Note: the PDK is modified. The flow below ran on IHP SG13G2 with a modified .lib file, in which the cells' delays, pin capacitances and power were randomly rescaled. The results are therefore not those of the original IHP SG13G2. The other PDK files (.lef, .gds, wire RC) are unchanged.

--- config.mk ---
export PLATFORM = ihp-sg13g2
export DESIGN_NAME = ifid_hazard_ctrl
export DESIGN_NICKNAME = d
export VERILOG_FILES = /design/src/rtl/ifid_hazard_ctrl.sv
export SDC_FILE = /design/constraint.sdc
export NUM_CORES = 1
export LEC_CHECK = 0
export ABC_AREA = 1
export BUFFER_PORTS_ARGS = -buffer_cell sg13g2_buf_2
export CAP_MARGIN = 20
export CORE_MARGIN = 18
export CORE_UTILIZATION = 30
export CTS_CLUSTER_DIAMETER = 30
export DETAILED_ROUTE_END_ITERATION = 12
export LIB_FILES = /design/modified/sg13g2_stdcell_typ_1p20V_25C.lib
export PLACE_DENSITY = 0.5
export RECOVER_POWER = 50
export SKIP_LAST_GASP = 1
export SLEW_MARGIN = 5
export SYNTH_ARGS = -nofsm -noshare
export SYNTH_HDL_FRONTEND = slang
export SYNTH_SLANG_ARGS = --single-unit
export TNS_END_PERCENT = 30
--- constraint.sdc ---
create_clock -name clk -period 5 [get_ports clk]
set_clock_uncertainty 0.2 [all_clocks]
set_input_delay 1 -clock clk [delete_from_list [all_inputs] [get_ports clk]]
set_output_delay 1 -clock clk [all_outputs]
set_load 0.02 [all_outputs]
--- src/rtl/ifid_hazard_ctrl.sv ---
// ifid_hazard_ctrl
// Sequences the IF/ID pipeline register and owns the fetch PC.
// Each cycle it decides whether IF/ID loads the fetched instruction, holds,
// or loads a NOP bubble. It detects load-use hazards against ID, redirects
// fetch on taken branches and inserts a fixed refill gap, and halts fetch on
// EBREAK until resumed. It also decodes the immediate format of the fetched
// instruction.
//
// Ports:
//   clk, rst             clock, synchronous active-high reset
//   ins_valid, ins       fetch result for the current PC
//   id_rs1n/id_rs2n      source register indices of the instruction in ID
//   id_uses_rs1/2        ID instruction actually reads rs1/rs2
//   ex_rdn, ex_memread   destination index / load flag of the instruction in EX
//   branch_taken/target  redirect request from EX
//   resume               single-cycle pulse that leaves HALT
//   pc                   registered fetch PC
//   ifid_en, ifid_bubble IF/ID load enable and NOP select
//   ex_bubble            ID/EX captures a bubble
//   immode               immediate format code for ins (0 on bubbles)
//   state                RUN=0, FLUSH=1, HALT=2
//   stall_cnt            saturating count of hazard / fetch-wait cycles
//   bubble_cnt           saturating count of cycles that loaded a NOP bubble
module ifid_hazard_ctrl #(
    parameter int                  WordSize    = 32,
    parameter logic [WordSize-1:0] ResetVector = '0,
    parameter int                  FlushCycles = 2
) (
    input  logic                clk,
    input  logic                rst,
    input  logic                ins_valid,
    input  logic [31:0]         ins,
    input  logic [4:0]          id_rs1n,
    input  logic [4:0]          id_rs2n,
    input  logic                id_uses_rs1,
    input  logic                id_uses_rs2,
    input  logic [4:0]          ex_rdn,
    input  logic                ex_memread,
    input  logic                branch_taken,
    input  logic [WordSize-1:0] branch_target,
    input  logic                resume,
    output logic [WordSize-1:0] pc,
    output logic                ifid_en,
    output logic                ifid_bubble,
    output logic                ex_bubble,
    output logic [2:0]          immode,
    output logic [1:0]          state,
    output logic [15:0]         stall_cnt,
    output logic [15:0]         bubble_cnt
);

    typedef enum logic [1:0] {
        RUN   = 2'd0,
        FLUSH = 2'd1,
        HALT  = 2'd2
    } state_t;

    // The flush counter holds the number of FLUSH cycles still to run after
    // the current one, so it starts at FlushCycles-2 (the redirect cycle
    // itself is spent in RUN or HALT).
    localparam int                CntW       = (FlushCycles > 2) ? $clog2(FlushCycles) : 1;
    localparam bit                HasFlush   = (FlushCycles > 1);
    localparam logic [CntW-1:0]   FlushInit  = HasFlush ? CntW'(FlushCycles - 2) : '0;
    localparam logic [31:0]       Ebreak     = 32'h0010_0073;
    localparam logic [WordSize-1:0] PcStep   = WordSize'(32'd4);

    state_t              state_r;
    logic [WordSize-1:0] pc_r;
    logic [CntW-1:0]     cnt_r;
    logic [15:0]         stall_cnt_r;
    logic [15:0]         bubble_cnt_r;

    state_t              state_nxt_s;
    logic [WordSize-1:0] pc_nxt_s;
    logic [CntW-1:0]     cnt_nxt_s;
    logic                hz_s;
    logic                ifid_en_s;
    logic                ifid_bubble_s;
    logic                ex_bubble_s;
    logic                stall_inc_s;

    function automatic logic [2:0] imm_format(input logic [6:0] opcode);
        logic [2:0] code;
        case (opcode)
            7'b0010011, 7'b0000011, 7'b1100111: code = 3'd1;
            7'b0100011:                         code = 3'd2;
            7'b1100011:                         code = 3'd4;
            7'b0110111, 7'b0010111:             code = 3'd5;
            7'b1101111:                         code = 3'd6;
            default:                            code = 3'd0;
        endcase
        return code;
    endfunction

    function automatic logic [15:0] sat_inc(input logic [15:0] value, input logic en);
        logic [15:0] result;
        if (en && (value != 16'hFFFF)) begin
            result = value + 16'd1;
        end else begin
            result = value;
        end
        return result;
    endfunction

    // Load-use hazard: a load in EX writes a register the ID instruction reads.
    always_comb begin
        hz_s = ex_memread && (ex_rdn != 5'd0) &&
               ((id_uses_rs1 && (id_rs1n == ex_rdn)) ||
                (id_uses_rs2 && (id_rs2n == ex_rdn)));
    end

    // Next-state, next-PC and IF/ID control decision for this cycle.
    always_comb begin
        state_nxt_s   = state_r;
        pc_nxt_s      = pc_r;
        cnt_nxt_s     = cnt_r;
        ifid_en_s     = 1'b1;
        ifid_bubble_s = 1'b1;
        ex_bubble_s   = 1'b0;
        stall_inc_s   = 1'b0;
        case (state_r)
            RUN: begin
                if (branch_taken) begin
                    pc_nxt_s = branch_target;
                    if (HasFlush) begin
                        state_nxt_s = FLUSH;
                        cnt_nxt_s   = FlushInit;
                    end else begin
                        state_nxt_s = RUN;
                    end
                end else if (hz_s) begin
                    // IF/ID holds the consumer; ID/EX takes the bubble.
                    ifid_en_s     = 1'b0;
                    ifid_bubble_s = 1'b0;
                    ex_bubble_s   = 1'b1;
                    stall_inc_s   = 1'b1;
                end else if (!ins_valid) begin
                    stall_inc_s = 1'b1;
                end else if (ins == Ebreak) begin
                    // EBREAK itself enters IF/ID; fetch stops behind it.
                    ifid_bubble_s = 1'b0;
                    state_nxt_s   = HALT;
                end else begin
                    ifid_bubble_s = 1'b0;
                    pc_nxt_s      = pc_r + PcStep;
                end
            end
            FLUSH: begin
                if (ins_valid) begin
                    pc_nxt_s = pc_r + PcStep;
                end else begin
                    pc_nxt_s = pc_r;
                end
                if (cnt_r == '0) begin
                    state_nxt_s = RUN;
                end else begin
                    cnt_nxt_s = cnt_r - CntW'(1'b1);
                end
            end
            HALT: begin
                // A taken branch means the EBREAK was on the wrong path.
                if (branch_taken) begin
                    pc_nxt_s = branch_target;
                    if (HasFlush) begin
                        state_nxt_s = FLUSH;
                        cnt_nxt_s   = FlushInit;
                    end else begin
                        state_nxt_s = RUN;
                    end
                end else if (resume) begin
                    pc_nxt_s    = pc_r + PcStep;
                    state_nxt_s = RUN;
                end else begin
                    pc_nxt_s = pc_r;
                end
            end
            default: begin
                // Unreachable encoding: bubble and fall back to RUN.
                state_nxt_s = RUN;
                cnt_nxt_s   = '0;
            end
        endcase
    end

    // Immediate format, suppressed whenever IF/ID is loading a bubble.
    always_comb begin
        if (ifid_bubble_s) begin
            immode = 3'd0;
        end else begin
            immode = imm_format(ins[6:0]);
        end
    end

    // State, PC, flush counter and saturating performance counters.
    always_ff @(posedge clk) begin
        if (rst) begin
            state_r      <= RUN;
            pc_r         <= ResetVector;
            cnt_r        <= '0;
            stall_cnt_r  <= 16'd0;
            bubble_cnt_r <= 16'd0;
        end else begin
            state_r      <= state_nxt_s;
            pc_r         <= pc_nxt_s;
            cnt_r        <= cnt_nxt_s;
            stall_cnt_r  <= sat_inc(stall_cnt_r, stall_inc_s);
            bubble_cnt_r <= sat_inc(bubble_cnt_r, ifid_en_s & ifid_bubble_s);
        end
    end

    assign pc          = pc_r;
    assign state       = state_r;
    assign stall_cnt   = stall_cnt_r;
    assign bubble_cnt  = bubble_cnt_r;
    assign ifid_en     = ifid_en_s;
    assign ifid_bubble = ifid_bubble_s;
    assign ex_bubble   = ex_bubble_s;

endmodule

--- ihp-sg13g2_excerpts/config.mk ---
# Some lines of ihp-sg13g2/config.mk
# A value set with ?= is a default, which the design's own settings replace.
export DONT_USE_CELLS += \
sg13g2_lgcp_1 \
sg13g2_sighold \
sg13g2_slgcp_1 \
sg13g2_dfrbp_2
export IO_PLACER_V ?= Metal2
export IO_PLACER_H ?= Metal3
export MIN_ROUTING_LAYER    ?= Metal2
export MAX_ROUTING_LAYER    ?= Metal5
--- ihp-sg13g2_excerpts/tech.lef ---
# Some lines of ihp-sg13g2/lef/sg13g2_tech.lef
LAYER Metal2
  TYPE ROUTING ;
  DIRECTION VERTICAL ;
  PITCH 0.48 ;
  WIDTH 0.20 ;
END Metal2
LAYER Metal3
  TYPE ROUTING ;
  DIRECTION HORIZONTAL ;
  PITCH 0.42 ;
  WIDTH 0.20 ;
END Metal3
LAYER Metal4
  TYPE ROUTING ;
  DIRECTION VERTICAL ;
  PITCH 0.48 ;
  WIDTH 0.20 ;
END Metal4
LAYER Metal5
  TYPE ROUTING ;
  DIRECTION HORIZONTAL ;
  PITCH 0.42 ;
  WIDTH 0.20 ;
END Metal5
# Some lines of ihp-sg13g2/lef/sg13g2_stdcell.lef
SITE CoreSite
  CLASS CORE ;
  SIZE 0.48 BY 3.78 ;
END CoreSite
--- ihp-sg13g2_excerpts/setRC.tcl ---
# Some lines of ihp-sg13g2/setRC.tcl
# Resistance in kohm and capacitance in pF, per um of wire. Final timing uses extracted values instead.
set_layer_rc -layer Metal2 -resistance 2.53519E-03 -capacitance 1.69121E-04
set_layer_rc -layer Metal3 -resistance 1.54329E-03 -capacitance 1.82832E-04
set_layer_rc -layer Metal4 -resistance 6.31424E-04 -capacitance 1.66454E-04
set_layer_rc -layer Metal5 -resistance 6.84051E-04 -capacitance 8.57431E-05
set_wire_rc -signal -resistance 2.07259E-03 -capacitance 1.73072E-04
set_wire_rc -clock -resistance 2.48603E-03 -capacitance 1.44812E-04
--- ihp-sg13g2_excerpts/modified/cells.lib ---
/* Modified .lib (not the original IHP SG13G2 values) */
/* Excerpt of the modified library that the flow read. Cells: for some kinds of gate, the type with
   the most total area after synthesis of the first run. Some cells of the worst setup path after
   layout of the first run are included. Some of that path's arcs have their delay table, with only
   the index points near the path's slews and loads. Further tables are examples, with their first
   few index points only. Everything else is left out. */
/* /design/modified/sg13g2_stdcell_typ_1p20V_25C.lib (modified) */
library (sg13g2_stdcell_typ_1p20V_25C) {
  delay_model : table_lookup;
  capacitive_load_unit (1,pf);
  leakage_power_unit : "1pW";
  time_unit : "1ns";
  voltage_unit : "1V";
  input_threshold_pct_fall : 50;
  input_threshold_pct_rise : 50;
  nom_voltage : 1.2;
  output_threshold_pct_fall : 50;
  output_threshold_pct_rise : 50;
  slew_lower_threshold_pct_fall : 20;
  slew_lower_threshold_pct_rise : 20;
  slew_upper_threshold_pct_fall : 80;
  slew_upper_threshold_pct_rise : 80;
  power_lut_template (POWER_7x7ds1) {
    variable_1 : input_transition_time;
    variable_2 : total_output_net_capacitance;
  }
  lu_table_template (TIMING_DELAY_7x7ds1) {
    variable_1 : input_net_transition;
    variable_2 : total_output_net_capacitance;
  }
  power_lut_template (passive_POWER_7x1ds1) {
    variable_1 : input_transition_time;
  }
  cell (sg13g2_a21oi_1) {
    area : 9.072;
    cell_leakage_power : 124.78;
    pin (Y) {
      direction : "output";
      function : "!((A1*A2)+B1)";
      max_capacitance : 0.3;
      internal_power () {
        related_pin : "B1";
        rise_power (POWER_7x7ds1) {
          index_1 ("0.0186, 0.0966");
          index_2 ("0.001, 0.0234");
          values ( \
            "0.00379222, 0.00454885", \
            "0.0036917, 0.00412802" \
          );
        }
      }
    }
    pin (A1) {
      direction : "input";
      capacitance : 0.0030742;
    }
    pin (A2) {
      direction : "input";
      capacitance : 0.00311048;
    }
    pin (B1) {
      direction : "input";
      capacitance : 0.00293586;
    }
  }
  cell (sg13g2_a21oi_2) {
    area : 14.5152;
    pin (Y) {
      direction : "output";
      function : "!((A1*A2)+B1)";
      max_capacitance : 0.6;
      timing () {
        related_pin : "A1";
        timing_sense : negative_unate;
        timing_type : combinational;
        cell_rise (TIMING_DELAY_7x7ds1) {
          index_1 ("0.0186, 0.0966");
          index_2 ("0.001, 0.0468");
          values ( \
            "0.0414085, 0.173164", \
            "0.065279, 0.204566" \
          );
        }
      }
      timing () {
        related_pin : "A2";
        timing_sense : negative_unate;
        timing_type : combinational;
        cell_rise (TIMING_DELAY_7x7ds1) {
          index_1 ("0.0186, 0.0966");
          index_2 ("0.001, 0.0468, 0.078");
          values ( \
            "0.0494655, 0.180151, 0.267771", \
            "0.0761921, 0.21229, 0.300034" \
          );
        }
      }
    }
    pin (A1) {
      direction : "input";
      capacitance : 0.0059293;
    }
    pin (A2) {
      direction : "input";
      capacitance : 0.00620189;
    }
    pin (B1) {
      direction : "input";
      capacitance : 0.00575291;
    }
  }
  cell (sg13g2_and2_1) {
    area : 9.072;
    cell_leakage_power : 265.587;
    pin (X) {
      direction : "output";
      function : "(A*B)";
      max_capacitance : 0.3;
    }
    pin (A) {
      direction : "input";
      capacitance : 0.00302565;
    }
    pin (B) {
      direction : "input";
      capacitance : 0.00301798;
    }
  }
  cell (sg13g2_and3_2) {
    area : 12.7008;
    pin (X) {
      direction : "output";
      function : "(A*B*C)";
      max_capacitance : 0.6;
      timing () {
        related_pin : "A";
        timing_sense : positive_unate;
        timing_type : combinational;
        cell_rise (TIMING_DELAY_7x7ds1) {
          index_1 ("0.0186, 0.0966, 0.174");
          index_2 ("0.001, 0.0468");
          values ( \
            "0.110938, 0.198633", \
            "0.145219, 0.233574", \
            "0.172408, 0.262309" \
          );
        }
      }
    }
    pin (A) {
      direction : "input";
      capacitance : 0.00303981;
    }
    pin (B) {
      direction : "input";
      capacitance : 0.00300351;
    }
    pin (C) {
      direction : "input";
      capacitance : 0.00300813;
    }
  }
  cell (sg13g2_buf_1) {
    area : 7.2576;
    cell_leakage_power : 135.69;
    pin (X) {
      direction : "output";
      function : "A";
      max_capacitance : 0.3;
      timing () {
        related_pin : "A";
        timing_sense : positive_unate;
        timing_type : combinational;
        cell_rise (TIMING_DELAY_7x7ds1) {
          index_1 ("0.0186, 0.0966");
          index_2 ("0.001, 0.0234");
          values ( \
            "0.0740543, 0.171819", \
            "0.123632, 0.22235" \
          );
        }
      }
    }
    pin (A) {
      direction : "input";
      capacitance : 0.0026029;
    }
  }
  cell (sg13g2_dfrbpq_1) {
    area : 48.9888;
    cell_leakage_power : 724.933;
    pin (Q) {
      direction : "output";
      function : "IQ";
      max_capacitance : 0.3;
      timing () {
        related_pin : "CLK";
        timing_sense : non_unate;
        timing_type : rising_edge;
        cell_rise (TIMING_DELAY_7x7ds1) {
          index_1 ("0.0186, 0.0966, 0.174");
          index_2 ("0.0234, 0.039");
          values ( \
            "0.323472, 0.386713", \
            "0.379165, 0.442576", \
            "0.416465, 0.47986" \
          );
        }
      }
    }
    pin (CLK) {
      direction : "input";
      capacitance : 0.00329592;
      internal_power () {
        rise_power (passive_POWER_7x1ds1) {
          index_1 ("0.0186, 0.0966, 0.174");
          values ( \
            "0.0210994, 0.0203616, 0.020412" \
          );
        }
      }
    }
    pin (D) {
      direction : "input";
      capacitance : 0.00168935;
    }
    pin (RESET_B) {
      direction : "input";
      capacitance : 0.00605313;
    }
    ff (IQ,IQN) {
      clear : "RESET_B'";
      clocked_on : "CLK";
      next_state : "D";
    }
  }
  cell (sg13g2_inv_1) {
    area : 5.4432;
    cell_leakage_power : 69.3035;
    pin (Y) {
      direction : "output";
      function : "!(A)";
      max_capacitance : 0.3;
    }
    pin (A) {
      direction : "input";
      capacitance : 0.0028101;
    }
  }
  cell (sg13g2_inv_2) {
    area : 7.2576;
    pin (Y) {
      direction : "output";
      function : "!(A)";
      max_capacitance : 0.6;
      timing () {
        related_pin : "A";
        timing_sense : negative_unate;
        timing_type : combinational;
        cell_fall (TIMING_DELAY_7x7ds1) {
          index_1 ("0.0186, 0.0966");
          index_2 ("0.001, 0.0468");
          values ( \
            "0.0212824, 0.0881503", \
            "0.0420883, 0.144216" \
          );
        }
      }
    }
    pin (A) {
      direction : "input";
      capacitance : 0.00556138;
    }
  }
  cell (sg13g2_nand2_1) {
    area : 7.2576;
    cell_leakage_power : 123.493;
    pin (Y) {
      direction : "output";
      function : "!(A*B)";
      max_capacitance : 0.3;
    }
    pin (A) {
      direction : "input";
      capacitance : 0.00346312;
    }
    pin (B) {
      direction : "input";
      capacitance : 0.00357374;
    }
  }
  cell (sg13g2_nand4_1) {
    area : 10.8864;
    pin (Y) {
      direction : "output";
      function : "!(A*B*C*D)";
      max_capacitance : 0.3;
      timing () {
        related_pin : "A";
        timing_sense : negative_unate;
        timing_type : combinational;
        cell_fall (TIMING_DELAY_7x7ds1) {
          index_1 ("0.0186, 0.0966, 0.174, 0.3294, 0.6408");
          index_2 ("0.001, 0.0234, 0.039");
          values ( \
            "0.0714277, 0.295262, 0.448394", \
            "0.104105, 0.336876, 0.490581", \
            "0.127129, 0.378431, 0.533104", \
            "0.160081, 0.45353, 0.615897", \
            "0.20836, 0.572958, 0.759706" \
          );
        }
      }
    }
    pin (A) {
      direction : "input";
      capacitance : 0.00344524;
    }
    pin (B) {
      direction : "input";
      capacitance : 0.00361241;
    }
    pin (C) {
      direction : "input";
      capacitance : 0.00363488;
    }
    pin (D) {
      direction : "input";
      capacitance : 0.00359921;
    }
  }
  cell (sg13g2_nor2_1) {
    area : 7.2576;
    cell_leakage_power : 154.238;
    pin (Y) {
      direction : "output";
      function : "!(A+B)";
      max_capacitance : 0.3;
      internal_power () {
        related_pin : "B";
        rise_power (POWER_7x7ds1) {
          index_1 ("0.0186, 0.0966, 0.174");
          index_2 ("0.001, 0.0234");
          values ( \
            "0.00420818, 0.00499528", \
            "0.00405103, 0.00451809", \
            "0.00434132, 0.00447642" \
          );
        }
      }
    }
    pin (A) {
      direction : "input";
      capacitance : 0.00297987;
    }
    pin (B) {
      direction : "input";
      capacitance : 0.00286068;
    }
  }
  cell (sg13g2_nor3_2) {
    area : 16.3296;
    pin (Y) {
      direction : "output";
      function : "!(A+B+C)";
      max_capacitance : 0.6;
      timing () {
        related_pin : "C";
        timing_sense : negative_unate;
        timing_type : combinational;
        cell_rise (TIMING_DELAY_7x7ds1) {
          index_1 ("0.174, 0.3294, 0.6408");
          index_2 ("0.001, 0.0468, 0.078");
          values ( \
            "0.130714, 0.488979, 0.704092", \
            "0.161285, 0.58158, 0.803221", \
            "0.205464, 0.733056, 0.98541" \
          );
        }
      }
    }
    pin (A) {
      direction : "input";
      capacitance : 0.0056445;
    }
    pin (B) {
      direction : "input";
      capacitance : 0.00563676;
    }
    pin (C) {
      direction : "input";
      capacitance : 0.00546041;
    }
  }
  cell (sg13g2_o21ai_1) {
    area : 9.072;
    cell_leakage_power : 153.234;
    pin (Y) {
      direction : "output";
      function : "!((A1+A2)*B1)";
      max_capacitance : 0.3;
      timing () {
        related_pin : "A1";
        timing_sense : negative_unate;
        timing_type : combinational;
        cell_rise (TIMING_DELAY_7x7ds1) {
          index_1 ("0.0186, 0.0966, 0.174");
          index_2 ("0.001, 0.0234");
          values ( \
            "0.0828835, 0.277297", \
            "0.118232, 0.31748", \
            "0.141216, 0.351869" \
          );
        }
      }
    }
    pin (A1) {
      direction : "input";
      capacitance : 0.00296696;
    }
    pin (A2) {
      direction : "input";
      capacitance : 0.00293973;
    }
    pin (B1) {
      direction : "input";
      capacitance : 0.00282447;
    }
  }
  cell (sg13g2_tiehi) {
    area : 7.2576;
    cell_leakage_power : 63.8727;
    pin (L_HI) {
      direction : "output";
      function : "1";
    }
  }
  cell (sg13g2_xnor2_1) {
    area : 14.5152;
    cell_leakage_power : 251.249;
    pin (Y) {
      direction : "output";
      function : "!(A^B)";
      max_capacitance : 0.3;
      timing () {
        related_pin : "A";
        timing_sense : non_unate;
        timing_type : combinational;
        cell_rise (TIMING_DELAY_7x7ds1) {
          index_1 ("0.0186, 0.0966, 0.174");
          index_2 ("0.001, 0.0234, 0.039");
          values ( \
            "0.0543961, 0.186415, 0.276347", \
            "0.0819378, 0.218583, 0.308879", \
            "0.0990472, 0.246367, 0.337443" \
          );
        }
      }
    }
    pin (A) {
      direction : "input";
      capacitance : 0.00511583;
    }
    pin (B) {
      direction : "input";
      capacitance : 0.00463036;
    }
  }
}
# results with the modified .lib
## After elaboration in Yosys (flattened, before gate mapping)

Cells that the tools add are included.
W data, S select, Z words.

| cells by class | value |
|---|---|
| $add $sub $neg | 4 |
| equality and inequality tests | 23 |
| mux-type cells | 34 |
| bitwise logic cells | 1 |
| reductions and logical operators | 15 |

Operators with widths:

| kind | count |
|---|---|
| $mux W32 | 7 |
| $pmux W32 S3 | 1 |
| $add A16 B1 Y16 const B | 2 |
| $add A32 B3 Y32 const B | 1 |
| $eq A32 B21 Y1 const B | 1 |
| $ne A16 B16 Y1 const B | 2 |
| $eq A7 B7 Y1 const B | 3 |
| $mux W1 | 15 |
| $ne A3 B3 Y1 const B | 5 |
| $pmux W3 S5 | 1 |
| $eq A7 B5 Y1 const B | 2 |
| $eq A7 B6 Y1 const B | 2 |
| $mux W2 | 7 |
| $eq A5 B5 Y1 | 2 |
| $eq A7 B2 Y1 const B | 1 |
| $logic_and A1 B1 Y1 | 6 |
| $pmux W2 S3 | 1 |
| $reduce_and A6 Y1 | 1 |
| $reduce_and A5 Y1 | 1 |
| $reduce_bool A5 Y1 | 1 |
| $ne A2 B2 Y1 const B | 2 |
| $reduce_or A2 Y1 | 2 |
| $mux W3 | 1 |
| $reduce_bool A3 Y1 | 1 |
| 9 further kinds | 9 |

| storage, ports and cells | value |
|---|---|
| register bits | 67 |
| input port bits | 87 |
| output and inout bits | 72 |
| logic and storage cells | 82 |

## Depth between registers and ports, before layout

Gate-level depths: netlist of the first run.

| depth | value |
|---|---|
| depth after elaboration | 9 |
| gate-level depth with buffers | 24 |
| depth with buffers taken out | 23 |

## Worst setup path after synthesis of the first run

OpenSTA, ideal clock, no wires.

| timing path | value |
|---|---|
| path kind | input to register |
| from | input ex_rdn[4] |
| to | register stall_cnt_r[11], in the netlist stall_cnt[11] |
| library setup time | 0.174 ns |
| arrival time | 3.654 ns |
| required time | 4.626 ns |
| setup slack | 0.972 ns |
| stages | 22 |
| cell sequence | inv_1 -> nor2_1 -> nor2b_1 -> nand4_1 -> o21ai_1 -> and2_1 -> nor2_1 -> inv_1 -> nand2_1 -> a21oi_1 -> and2_1 -> nand2_1 -> nor2b_1 -> nand2_1 -> nor2b_1 -> nand2_1 -> nor2b_1 -> nand2_1 -> nor2_2 -> nand2_1 -> o21ai_1 -> and3_1 |

| on the way | value |
|---|---|
| word-level cells in the longest chain between the ends | 8 |
| elaborated cells on any way between the ends | 12 |
| classes of those cells | eq/ne (2); mux (3); reduce/logical (7) |

RTL lines:

| item | line | source |
|---|---|---|
| from (decl) | 37 | `input logic [4:0] ex_rdn,` |
| $eq A5 B5 Y1 (on tied branches) | 108, 109 |  |
| $logic_and A1 B1 Y1 (on tied branches) | 108, 109 |  |
| $logic_or A1 B1 Y1 | 108 | `((id_uses_rs1 && (id_rs1n == ex_rdn)) \|\|` |
| $logic_and A1 B1 Y1 (*) | 107 | `hz_s = ex_memread && (ex_rdn != 5'd0) &&` |
| $mux W1 (*) | 131 | `end else if (hz_s) begin` |
| $mux W1 (*) | 123 | `if (branch_taken) begin` |
| $mux W1 (*) | 121 | `case (state_r)` |
| $logic_and A1 B1 Y1 (*) | 97 | `if (en && (value != 16'hFFFF)) begin` |
| to (signal assigned) | 206 | `stall_cnt_r <= sat_inc(stall_cnt_r, stall_inc_s);` |
| to (decl) | 70 | `logic [15:0] stall_cnt_r;` |

Mark *: on every way between the ends. The rest lies on a longest branch, timed or not.
A chain may end at the register's enable or synchronous reset.

## Worst setup path in the final report of the first run

| timing path | value |
|---|---|
| from | register pc_r[2], in the netlist pc[2] |
| to | register pc_r[31], in the netlist pc[31] |

| on the way | value |
|---|---|
| word-level cells in the longest chain between the ends | 6 |
| elaborated cells on any way between the ends | 9 |
| classes of those cells | add/sub (1); mux (8) |

RTL lines:

| item | line | source |
|---|---|---|
| from (decl) | 68 | `logic [WordSize-1:0] pc_r;` |
| from (signal assigned) | 198 | `pc_r <= ResetVector;` |
| from (signal assigned) | 204 | `pc_r <= pc_nxt_s;` |
| $add A32 B3 Y32 (*) | 145, 150, 171 |  |
| $mux W32 | 139 | `end else if (ins == Ebreak) begin` |
| $mux W32 | 137 | `end else if (!ins_valid) begin` |
| $mux W32 | 131 |  |
| $mux W32 | 123 |  |
| $pmux W32 S3 (*) | 121 |  |

Mark *: on every way between the ends. The rest lies on a longest branch, timed or not. The select of a mux whose other input is x is not followed.

## Cells and area after synthesis of the first run, for the excerpt's cell types

Cells by type:

| cell | count | area of all instances (um^2) |
|---|---|---|
| dfrbpq_1 | 66 | 3233.3 |
| a21oi_1 | 76 | 689.5 |
| nor2_1 | 62 | 450.0 |
| o21ai_1 | 43 | 390.1 |
| inv_1 | 70 | 381.0 |
| nand2_1 | 31 | 225.0 |
| xnor2_1 | 14 | 203.2 |
| nand4_1 | 14 | 152.4 |
| buf_1 | 14 | 101.6 |
| and2_1 | 7 | 63.5 |
| nor3_2 | 3 | 49.0 |
| a21oi_2 | 2 | 29.0 |
| inv_2 | 2 | 14.5 |
| and3_2 | 1 | 12.7 |
| tiehi | 1 | 7.3 |
| other types (18) | 92 | 1010.4 |
| all cells | 498 | 7012.4 |

## Slew, load and delay along the final worst setup path of the first run

Loads are pin plus wire capacitance. Wire resistance can move a delay away from a plain table lookup.

| launch | value |
|---|---|
| path kind | register to register |
| clock arrival at the launching flip-flop | 0.4986 ns |

Arcs:

| cell | timing arc | edges | input wire delay (ns) | input transition (ns) | output load (pF) | cell delay (ns) | output arrival (ns) |
|---|---|---|---|---|---|---|---|
| dfrbpq_1 | CLK -> Q | rise -> rise | 0.0000 | 0.0495 | 0.0263 | 0.3570 | 0.8555 |
| and3_2 | A -> X | rise -> rise | 0.0002 | 0.1640 | 0.0133 | 0.1930 | 1.0488 |
| nand4_1 | A -> Y | rise -> fall | 0.0001 | 0.0546 | 0.0100 | 0.1782 | 1.2271 |
| nor3_2 | C -> Y | fall -> rise | 0.0001 | 0.1847 | 0.0206 | 0.2874 | 1.5146 |
| nand4_1 | A -> Y | rise -> fall | 0.0004 | 0.2735 | 0.0126 | 0.2920 | 1.8070 |
| nor2b_2 | A -> Y | fall -> rise | 0.0002 | 0.2495 | 0.0180 | 0.2200 | 2.0271 |
| nand4_1 | A -> Y | rise -> fall | 0.0003 | 0.1896 | 0.0163 | 0.3048 | 2.3322 |
| nor2b_2 | A -> Y | fall -> rise | 0.0002 | 0.2792 | 0.0179 | 0.2285 | 2.5608 |
| nand4_1 | A -> Y | rise -> fall | 0.0004 | 0.1962 | 0.0164 | 0.3088 | 2.8700 |
| nor3_2 | C -> Y | fall -> rise | 0.0001 | 0.2863 | 0.0186 | 0.3073 | 3.1774 |
| nand4_1 | A -> Y | rise -> fall | 0.0002 | 0.2782 | 0.0199 | 0.3850 | 3.5626 |
| nor2b_2 | A -> Y | fall -> rise | 0.0003 | 0.3478 | 0.0236 | 0.2912 | 3.8541 |
| nand4_1 | A -> Y | rise -> fall | 0.0003 | 0.2535 | 0.0120 | 0.2783 | 4.1327 |
| inv_2 | A -> Y | fall -> rise | 0.0002 | 0.2384 | 0.0075 | 0.0794 | 4.2123 |
| nand2_2 | A -> Y | rise -> fall | 0.0001 | 0.0676 | 0.0072 | 0.0704 | 4.2827 |
| a21oi_2 | A2 -> Y | fall -> rise | 0.0001 | 0.0517 | 0.0065 | 0.0768 | 4.3596 |
| inv_2 | A -> Y | rise -> fall | 0.0001 | 0.0648 | 0.0083 | 0.0475 | 4.4071 |
| a21oi_2 | A1 -> Y | fall -> rise | 0.0001 | 0.0317 | 0.0034 | 0.0525 | 4.4597 |

| at the end point | value |
|---|---|
| arrival time | 4.4598 ns |
| required time | 5.1214 ns |
| setup slack | 0.6616 ns |

# results with the modified .lib
==> summary.md, run 1 <==
| Metric | Value |
|---|---|
| Final ANT Viol Nets | `0` |
| Failing checks | `max-fanout violations` |
| Slowest stage cell on the critical path | `nand4_1` |
| Total iterations of the first detailed-routing run | `4` |
| P_leak | `989 nW` |
| Hold endpoint | `pc[22]$_SDFFE_PP0P_` |
| CTS tree | `built` |
| Hold bufs inserted after CTS | `0` |
| Wire length of the first global-routing pass | `26500 um` |
| Root buffer cell | `buf_8` |
| Initial Util | `0.304` |
| Synthesized area | `0.00701 sq mm` |
| Detailed Place HPWL | `14300 um` |
| Clock Path Buffers | `2` |
| Worst hold stages | `2` |
| Port Buf Inserts | `158` |
| Initial antenna violation count | `0` |
| Final critical-path share of the clock period | `0.868` |
| Vias in the first global route | `4123` |
| Worst skew pair latency | `0.50 ns` |
| PwrDens | `300 mW/mm^2` |
| Post-layout util | `0.418` |
| Startpoint Class | `register` |
| Metal4 routed WL | `105 um` |
| Layout cell share with drive strength beyond 1 | `0.177` |
| Worst path max stage delay | `0.38 ns` |
| Worst path most repeated cell | `nand4_1` |
| Slew Limit Fails | `0` |
| RD Place Congestion | `0.617` |
| Clock sink total | `66` |
| # Post-CTS Setup Buffers | `0` |
| DR WL/cell | `22.6 um` |
| # resized after CTS | `0` |
| Die width | `189 um` |
| Antenna Diode Count | `0` |
| Depth of the CTS H-tree | `4` |
| Worst Path Required | `5.12 ns` |
| Seq cells post-synth | `66` |
| Crit Reg-Reg Startpoint | `pc[2]$_SDFFE_PP0P_` |
| Setup CP Type | `reg -> reg` |
| Via count | `3875` |
| Crit Path Max Fanout | `6` |
| Metal2 WL | `9070 um` |
| Outcome | `finished, violations left` |
| Max-slew headroom | `0.751` |
| Vias per inst | `5.13` |
| FF-to-FF path depth | `17` |
| GRT overflow | `0` |
| Synth-to-layout area growth | `37.4%` |
| HP Start | `pc[22]$_SDFFE_PP0P_` |
| Finish-stage setup viols | `0` |
| Final Hold Fails | `0` |
| Well Taps | `0` |
| Setup TNS | `0 ns` |
| Peak VDD IR | `0.0170 V` |
| Tmin final | `4.34 ns` |
| CTS Buf Count | `17` |
| Synth top area share | `0.461` |
| Worst R2R End | `pc[31]$_SDFFE_PP0P_` |
| Number of synthesis warnings | `1` |
| Worst Path Arrival | `4.46 ns` |
| Unrepaired setup endpoints after global routing | `false` |
| Iter 0 DRT Violations | `155` |
| Fmax | `231 MHz` |
| Final wirelength | `17100 um` |
| Sequential share of the synthesized area | `0.461` |
| Total GRT Usage | `0.0657` |
| Worst-path clk slew | `0.05 ns` |
| Max_cap viols | `0` |
| Die height | `189 um` |
| Metal3 wire length | `7930 um` |
| R2R setup slack | `0.66 ns` |
| Std cell rows | `40` |
| Ports | `159` |
| DRC | `0` |
| Synth Instances | `498` |
| Tightest Pin Transition | `0.625 ns` |
| Crit end category | `register` |
| Die area | `0.0357 sq mm` |
| Max-fanout violation count | `1` |
| Core area | `0.0231 sq mm` |
| Ranking of synthesized cells by area | `dfrbpq_1 46%, a21oi_1 9.8%, nor2_1 6.4%` |
| Library cells used by synthesis | `33` |
| Largest net degree at the start of global routing | `17` |
| Hold Path Class | `reg -> reg` |
| Worst-path cell chain | `and3_2, nand4_1, nor3_2, nand4_1, nor2b_2, nand4_1, nor2b_2, nand4_1, nor3_2, nand4_1, nor2b_2, nand4_1, inv_2, nand2_2, a21oi_2, inv_2, a21oi_2` |
| Final Net Count | `831` |
| Area leader, netlist | `dfrbpq_1` |
| Syn Area/Cell | `14.1 sq um` |
-- critical path, delay by kind of cell (launching register included) --
kind / cells / cell delay, ns
and+or+nand+nor: 13 / 3.34
DFF: 1 / 0.36
buffers and inverters: 2 / 0.13
AOI/OAI and AO/OA: 2 / 0.13
-- cells by family after synthesis --
logic type / synth area share
XOR/XNOR: 0.0352
other: 0.00103
AO/OA/AOI/OAI: 0.184
buffers and inverters: 0.0851
AND/OR/NAND/NOR: 0.234
flip-flops: 0.461
-- cell type report --
| type | count | area [sq um] |
|---|---|---|
| fill | 1529 | 13400 |
| sequential | 66 | 3230 |
| multi-input combinational | 340 | 3180 |
| timing repair buffer | 181 | 1480 |
| clock buffer | 31 | 876 |
| tie | 66 | 479 |
| inverter | 72 | 396 |
-- flip-flops by register name (all words and copies together) (netlist names) --
| signal | count |
|---|---|
| pc | 32 |
| state | 2 |
| bubble_cnt | 16 |
| stall_cnt | 16 |
-- synth_stat cells (all sizes together) --
cell type    instances
xor2                 3
nor4                 8
and3                 5
nand4               14
buf                 18
nor2b               12
a21o                 1
and4                 1
o21ai               43
xnor2               14
nand2               32
and2                 7
a22oi                6
tiehi                1
nand3               11
nor2                63
a221oi               7
nand3b               1
nand2b               3
dlygate4sd2          1
nor3                31
inv                 72
a21oi               78
dfrbpq              66
-- how the worst max path moves through the flow --
stage,startpoint,to,slack (ns)
after floorplan,ex_rdn[4],stall_cnt[11]$_SDFFE_PP0P_,0.97
after global routing,pc[2]$_SDFFE_PP0P_,pc[31]$_SDFFE_PP0P_,0.22
final,pc[2]$_SDFFE_PP0P_,pc[31]$_SDFFE_PP0P_,0.66
after detailed placement,ex_rdn[1],stall_cnt[11]$_SDFFE_PP0P_,0.45
after global placement,ex_rdn[4],stall_cnt[11]$_SDFFE_PP0P_,0.55
after CTS,pc[2]$_SDFFE_PP0P_,pc[31]$_SDFFE_PP0P_,0.66
-- power breakdown --
part | internal [mW] | switching, mW
sequential | 1.42 | 0.0168
combinational | 0.0944 | 0.0856
clock | 1.06 | 0.220
-- per-layer routing --
| layer | GRT usage | up-vias | part of all wire |
|---|---|---|---|
| Metal5 | 0 | - | 0 |
| Metal4 | 0 | 0 | 0.0061 |
| Metal3 | 0.111 | 27 | 0.46 |
| Metal2 | 0.157 | 1674 | 0.53 |
| Metal1 | - | 2174 | - |
-- metrics by stage --
step | cells | hold slack, ns | power (mW) | area (sq um) | setup WS [ns]
after detailed placement | 725 | 0.240 | 1.64 | 8880 | 0.446
final | 756 | 0.251 | 2.89 | 9640 | 0.662
after global routing | 756 | 0.292 | 2.96 | 9640 | 0.217
after floorplan | 563 | 0.285 | 1.55 | 7480 | 0.972
after CTS | 756 | 0.260 | 2.92 | 9760 | 0.656
after global placement | 725 | 0.229 | 1.64 | 8880 | 0.551
-- cell usage in the layout, fill, tap and decap left out, types with 4 or more instances in the layout --
master,count
a21oi_1,76
a221oi_1,7
a22oi_1,6
and2_1,7
and3_1,4
buf_1,91
buf_16,16
buf_2,104
dfrbpq_1,66
inv_1,70
nand2_1,31
nand3_1,11
nand4_1,14
nor2_1,62
nor2b_1,9
nor3_1,28
nor4_1,8
o21ai_1,43
tiehi,66
xnor2_1,14
Power figures use the tool's default switching activity.
==> run 2: changes to the inputs <==
--- a/config.mk
+++ b/config.mk
@@ -6,14 +6,15 @@
 export NUM_CORES = 1
 export LEC_CHECK = 0
 export ABC_AREA = 1
-export BUFFER_PORTS_ARGS = -buffer_cell sg13g2_buf_2
 export CAP_MARGIN = 20
 export CORE_MARGIN = 18
 export CORE_UTILIZATION = 30
+export CTS_BUF_LIST = sg13g2_buf_16
 export CTS_CLUSTER_DIAMETER = 30
 export DETAILED_ROUTE_END_ITERATION = 12
+export DONT_BUFFER_PORTS = 1
 export LIB_FILES = /design/modified/sg13g2_stdcell_typ_1p20V_25C.lib
-export PLACE_DENSITY = 0.5
+export PLACE_DENSITY = 0.44
 export RECOVER_POWER = 50
 export SKIP_LAST_GASP = 1
 export SLEW_MARGIN = 5
==> constraint.sdc (replaced) <==
create_clock -name clk -period 3.6 [get_ports clk]
set_clock_uncertainty 0.2 [all_clocks]
set_input_delay 0.72 -clock clk [delete_from_list [all_inputs] [get_ports clk]]
set_output_delay 0.72 -clock clk [all_outputs]
set_load 0.02 [all_outputs]
# results with the modified .lib
==> run 2 against run 1 <==
Net effect:
- hold slack got worse by 0.010 ns
- register-to-register slack lost 0.51 ns
- the run still ends with max-fanout violations unresolved
- fmax is 26% higher
- critical path type unchanged
- critical endpoint unchanged
- die area stayed put
- cell count decreased by 15%
- clock-buffer cell count shrank 14
- wire length fell by 2.1%
- global-route usage decreased by 0.18 points
==> summary.md, run 2 (same netlist as run 1, synthesis figures left out) <==
| Metric | Value |
|---|---|
| Port Buf Inserts | `0` |
| Worst Path Arrival | `3.44 ns` |
| Max-fanout violation count | `1` |
| Antenna Diode Count | `0` |
| PwrDens | `440 mW/mm^2` |
| Worst-path clk slew | `0.04 ns` |
| Register share of total power | `0.523` |
| Depth of the CTS H-tree | `4` |
| Setup TNS | `0 ns` |
| Synth-to-layout area growth | `24.4%` |
| Most common cell after layout, fill and taps aside | `inv_1` |
| Ports | `159` |
| Std cell rows | `40` |
| Iter 0 DRT Violations | `145` |
| Max reg flops | `32` |
| P_leak | `1050 nW` |
| DR WL/cell | `25.9 um` |
| Initial Util | `0.304` |
| Worst slack, placed | `-0.203 ns` |
| CTS Buf Count | `17` |
| Hold bufs inserted after CTS | `0` |
| Unrepaired setup endpoints after global routing | `true` |
| Root buffer cell | `buf_16` |
| Vias in the first global route | `3693` |
| GRT overflow | `0` |
| Failing checks | `max-fanout violations` |
| Hold Path Class | `in -> reg` |
| Final critical-path share of the clock period | `0.959` |
| Crit Path Max Fanout | `4` |
| Setup CP Type | `reg -> reg` |
| Final Hold Fails | `0` |
| Max_cap viols | `0` |
| Wire length of the first global-routing pass | `25200 um` |
| Die height | `189 um` |
| Vias per inst | `5.58` |
| Final wirelength | `16700 um` |
| DRC | `0` |
| Layout cell share with drive strength beyond 1 | `0.0836` |
| Crit end category | `register` |
| Worst Path Required | `3.59 ns` |
| Tmin final | `3.45 ns` |
| Tightest Pin Transition | `0.376 ns` |
| Detailed Place HPWL | `13700 um` |
| Startpoint Class | `register` |
| Peak VDD IR | `0.00453 V` |
| Tot Pwr | `3.83 mW` |
| Die area | `0.0357 sq mm` |
| Clock Path Buffers | `2` |
| Switch share | `0.114` |
| Max-slew headroom | `0.850` |
| Design area | `0.00872 sq mm` |
| Final Net Count | `720` |
| Fmax | `290 MHz` |
| Total iterations of the first detailed-routing run | `4` |
| Core area | `0.0231 sq mm` |
| Finish-stage setup viols | `0` |
| Slew Limit Fails | `0` |
| Worst skew pair latency | `0.37 ns` |
| Placed Instance Area | `0.00776 sq mm` |
| Commonest cells after routing, fill and taps aside | `80 x inv_1, 76 x a21oi_1, 66 x tiehi, 66 x buf_1, 62 x dfrbpq_1` |
| Final Worst Setup Slack | `0.149 ns` |
| CTS tree | `built` |
| Final ANT Viol Nets | `0` |
| Psw | `0.436 mW` |
| Largest net degree at the start of global routing | `48` |
| Combinational share of power | `0.044` |
| Outcome | `finished, violations left` |
| Pint | `3.40 mW` |
| Total GRT Usage | `0.0639` |
| Share of power burned in the clock network | `0.432` |
| Via count | `3605` |
| Well Taps | `0` |
| RD Place Congestion | `0.640` |
| Clock sink total | `66` |
| Die width | `189 um` |
| Initial antenna violation count | `0` |
[run 2: cell types whose count changed in the layout (fill, tap and decap cells not counted), sizes merged]
cell and delta:
buf -125, inv +15
[run 2: final cells by class]
type	instances	area, sq um
Inverter	72	405
Clock buffer	17	771
Tie cell	66	479
Clock inverter	15	81.6
Sequential cell	66	3240
Fill cell	1507	14400
Timing Repair Buffer	70	530
Multi-Input combinational cell	340	3220
[run 2: critical path, cell delays in order (launching register included)]
cell	delay, ns
dfrbpq_2	0.27
and3_2	0.16
nand4_1	0.20
nor3_2	0.20
nand4_1	0.26
nor2b_2	0.15
nand4_1	0.22
nor2b_2	0.17
nand4_1	0.21
nor3_2	0.22
nand4_1	0.23
nor2b_2	0.21
nand4_1	0.25
inv_2	0.08
nand2_2	0.07
a21oi_2	0.07
inv_2	0.04
a21oi_2	0.05
[run 2: stage by stage]
step,std cells,util,hold WS [ns]
after floorplan,563,-,0.285
after global placement,607,0.336,0.251
after detailed placement,607,0.336,0.246
after CTS,639,0.373,0.236
after global routing,646,0.378,0.189
final,646,0.378,0.240
[run 2: worst paths after layout]
path                                    startpoint                         to  slack, ns  cells after the start
worst max-delay path            pc[2]$_SDFFE_PP0P_        pc[31]$_SDFFE_PP0P_       0.15                     17
worst min register to register  pc[8]$_SDFFE_PP0P_         pc[8]$_SDFFE_PP0P_       0.26                      2
worst min-delay path                           rst  stall_cnt[4]$_SDFFE_PP0P_       0.24                      1
worst max register to register  pc[2]$_SDFFE_PP0P_        pc[31]$_SDFFE_PP0P_       0.15                     17
[run 2: power groups by stage]
| stage | Combinational (mW) | Clock [mW] | Sequential [mW] |
|---|---|---|---|
| detailed placement | 0.167 | 0 | 2.03 |
| floorplan | 0.127 | 0 | 2.03 |
| CTS | 0.167 | 1.68 | 2.01 |
| global route | 0.190 | 1.72 | 2.01 |
| global placement | 0.165 | 0 | 2.03 |
| finish | 0.170 | 1.66 | 2.01 |
[run 2: metal layers]
layer	track usage	wire, um	up-vias
Metal1	-	-	1962
Metal2	0.145	8110	1593
Metal3	0.112	8210	50
Metal4	0.00263	415	0
Metal5	0	0	-
[run 2: what timing repair did]
| item | 4_1_cts | 5_1_grt |
|---|---|---|
| setup buffers | 0 | 7 |
| setup endpoints to repair | 0 | 24 |
| gates resized for setup | 0 | 16 |
| hold endpoints to repair | 0 | 0 |
==> run 3: changes to the inputs <==
--- a/config.mk
+++ b/config.mk
@@ -6,15 +6,15 @@
 export NUM_CORES = 1
 export LEC_CHECK = 0
 export ABC_AREA = 1
+export BUFFER_PORTS_ARGS = -buffer_cell sg13g2_buf_2
 export CAP_MARGIN = 20
 export CORE_MARGIN = 18
 export CORE_UTILIZATION = 30
 export CTS_BUF_LIST = sg13g2_buf_16
 export CTS_CLUSTER_DIAMETER = 30
 export DETAILED_ROUTE_END_ITERATION = 12
-export DONT_BUFFER_PORTS = 1
 export LIB_FILES = /design/modified/sg13g2_stdcell_typ_1p20V_25C.lib
-export PLACE_DENSITY = 0.44
+export PLACE_DENSITY = 0.52
 export RECOVER_POWER = 50
 export SKIP_LAST_GASP = 1
 export SLEW_MARGIN = 5
# results with the modified .lib
==> run 3 against run 2 <==
Net effect:
- the flow finishes with violations (max-fanout violations, negative setup slack)
- via count up 18%
- total power up 2.3%
- sequential cell count unchanged
- hold slack better by 0.016 ns
- sequential share of layout area down 5.5 points
- register-to-register slack worse by 0.27 ns
- first-iteration DRC count up 80%
- wire length up 8.1%
- core utilization up 6.6 points
- fmax down 7.2%
- critical path depth up 6
==> summary.md, run 3 (same netlist as run 1, synthesis figures left out) <==
| Metric | Value |
|---|---|
| Outcome | `finished, violations left` |
| Failing checks | `max-fanout violations, negative setup slack` |
| Kind of cell adding the most delay to the critical path | `buffers and inverters` |
| Setup CP Type | `reg -> reg` |
| Vias per inst | `5.10` |
| Worst R2R End | `pc[16]$_SDFFE_PP0P_` |
| Hold bufs inserted after CTS | `0` |
| Die width | `189 um` |
| Worst Path Arrival | `3.69 ns` |
| Worst path most repeated cell | `buf_1` |
| Final Worst Setup Slack | `-0.117 ns` |
| Synth-to-layout area growth | `46.1%` |
| Worst path max stage delay | `0.28 ns` |
| Largest net degree at the start of global routing | `17` |
| Final Hold Fails | `0` |
| Worst skew pair latency | `0.36 ns` |
| DR WL/cell | `21.7 um` |
| Crit Reg-Reg Startpoint | `pc[4]$_SDFFE_PP0P_` |
| CTS tree | `built` |
| Via count | `4252` |
| Tot Pwr | `3.92 mW` |
| Antenna Diode Count | `0` |
| Die height | `189 um` |
| Peak VDD IR | `0.00217 V` |
| RD Place Congestion | `0.619` |
| Tightest Pin Transition | `0.368 ns` |
| Max reg flops | `32` |
| Startpoint Class | `register` |
| CP startpoint | `pc[4]$_SDFFE_PP0P_` |
| Storage cell area | `0.00324 sq mm` |
| Finish-stage setup viols | `3` |
| WP buf/inv | `14` |
| DRC | `0` |
| Core area | `0.0231 sq mm` |
| Vias in the first global route | `4200` |
| Initial antenna violation count | `0` |
| Hold Path Class | `reg -> reg` |
| Most common cell after layout, fill and taps aside | `buf_1` |
| Hold endpoint | `stall_cnt[13]$_SDFFE_PP0P_` |
| Ports | `159` |
| Max-slew headroom | `0.853` |
| P_leak | `958 nW` |
| Total iterations of the first detailed-routing run | `4` |
| PwrDens | `383 mW/mm^2` |
| Detailed Place HPWL | `14700 um` |
| Clock Path Buffers | `2` |
| Final Net Count | `908` |
| Crit end category | `register` |
| Tmin final | `3.72 ns` |
| Total GRT Usage | `0.0675` |
| Port Buf Inserts | `158` |
| Slowest stage cell on the critical path | `dfrbpq_2` |
| Fill cells | `1486` |
| Worst hold stages | `2` |
| Max_cap viols | `0` |
| Depth of the CTS H-tree | `4` |
| Die area | `0.0357 sq mm` |
| Iter 0 DRT Violations | `261` |
| Layout cell share with drive strength beyond 1 | `0.181` |
| Initial Util | `0.304` |
| Commonest cells after routing, fill and taps aside | `152 x buf_1, 106 x buf_2, 85 x inv_1` |
| R2R setup slack | `-0.12 ns` |
| Root buffer cell | `buf_16` |
| Area of the multi-input gates | `0.00321 sq mm` |
| Std cell rows | `40` |
| Wire length of the first global-routing pass | `27600 um` |
| FF-to-FF path depth | `23` |
| Metal4 routed WL | `427 um` |
| Unrepaired setup endpoints after global routing | `true` |
| HP Start | `stall_cnt[13]$_SDFFE_PP0P_` |
| Worst Path Required | `3.58 ns` |
| Final critical-path share of the clock period | `1.03` |
| Clock sink total | `66` |
| CTS Buf Count | `17` |
| Metal2 WL | `9550 um` |
| Well Taps | `0` |
| Worst-path clk slew | `0.04 ns` |
| Slew Limit Fails | `0` |
| Crit Path Max Fanout | `3` |
| Fmax | `269 MHz` |
| Worst-path cell chain | `and3_2, nand4_1, nor3_2, nand4_1, nor2b_2, buf_1, buf_1, buf_1, buf_1, buf_1, buf_1, buf_1, buf_1, buf_1, buf_1, buf_1, buf_1, buf_1, buf_1, nand3_1, a21oi_1, o21ai_1, a21oi_1` |
| Final ANT Viol Nets | `0` |
| Final wirelength | `18100 um` |
| Final hold slack | `0.256 ns` |
| Max-fanout violation count | `1` |
| Metal3 wire length | `8120 um` |
| GRT overflow | `0` |
==> run 3: cell types whose count changed in the layout (fill, tap and decap cells not counted), moves of 5 or more <==
cell,delta
buf_2,+103
inv_2,-5
buf_1,+86
inv_1,+5
==> run 3: cell type report <==
cell class | count | share of cell area
Timing Repair Buffer | 258 | 0.202
Sequential cell | 66 | 0.316
Inverter | 72 | 0.0386
Clock buffer | 17 | 0.0753
Multi-Input combinational cell | 340 | 0.313
Tie cell | 66 | 0.0468
Clock inverter | 15 | 0.00797
==> run 3: per-layer routing <==
| layer | share of wire | up-vias | GRT usage |
|---|---|---|---|
| Metal3 | 0.45 | 68 | 0.109 |
| Metal5 | 0 | - | 0 |
| Metal1 | - | 2339 | - |
| Metal4 | 0.024 | 0 | 0.000501 |
| Metal2 | 0.53 | 1845 | 0.167 |
==> run 3: worst max path at each step <==
stage	end	slack, ns	cells after the start
6_report	pc[16]$_SDFFE_PP0P_	-0.12	23
5_1_grt	pc[16]$_SDFFE_PP0P_	-0.51	23
4_1_cts	pc[31]$_SDFFE_PP0P_	0.001	17
3_5_place_dp	stall_cnt[11]$_SDFFE_PP0P_	-0.15	23
3_3_place_gp	stall_cnt[11]$_SDFFE_PP0P_	-0.09	23
2_1_floorplan	pc[31]$_SDFFE_PP0P_	-0.03	17
==> run 3: worst register-to-register path, stage by stage, from the launching register on <==
cell and delay (ns):
dfrbpq_2 0.28, and3_2 0.16, nand4_1 0.19, nor3_2 0.21, nand4_1 0.27, nor2b_2 0.16
buf_1 0.17, buf_1 0.11, buf_1 0.10, buf_1 0.11, buf_1 0.11, buf_1 0.11
buf_1 0.11, buf_1 0.11, buf_1 0.10, buf_1 0.11, buf_1 0.12, buf_1 0.12
buf_1 0.11, buf_1 0.14, nand3_1 0.12, a21oi_1 0.13, o21ai_1 0.10, a21oi_1 0.08
==> run 3: power breakdown <==
part | total (mW) | switching, mW | internal (mW)
Combinational | 0.274 | 0.126 | 0.147
Clock | 1.66 | 0.313 | 1.34
Sequential | 1.99 | 0.0194 | 1.97
==> run 3: timing repair <==
item | 4_1_cts | 5_1_grt
setup endpoints to repair | 0 | 25
setup buffers | 0 | 36
gates resized for setup | 0 | 9
==> run 3: through the flow <==
step / util / std cells / cell area (sq um) / worst slack (ns) / setup TNS [ns]
finish: 0.444 / 834 / 10200 / -0.117 / -0.191
global route: 0.444 / 834 / 10200 / -0.508 / -3.72
CTS: 0.436 / 798 / 10100 / 0.00101 / 0
detailed placement: 0.399 / 766 / 9210 / -0.153 / -0.509
global placement: 0.399 / 766 / 9210 / -0.0900 / -0.228
floorplan: - / 563 / 7500 / -0.0310 / -0.0378
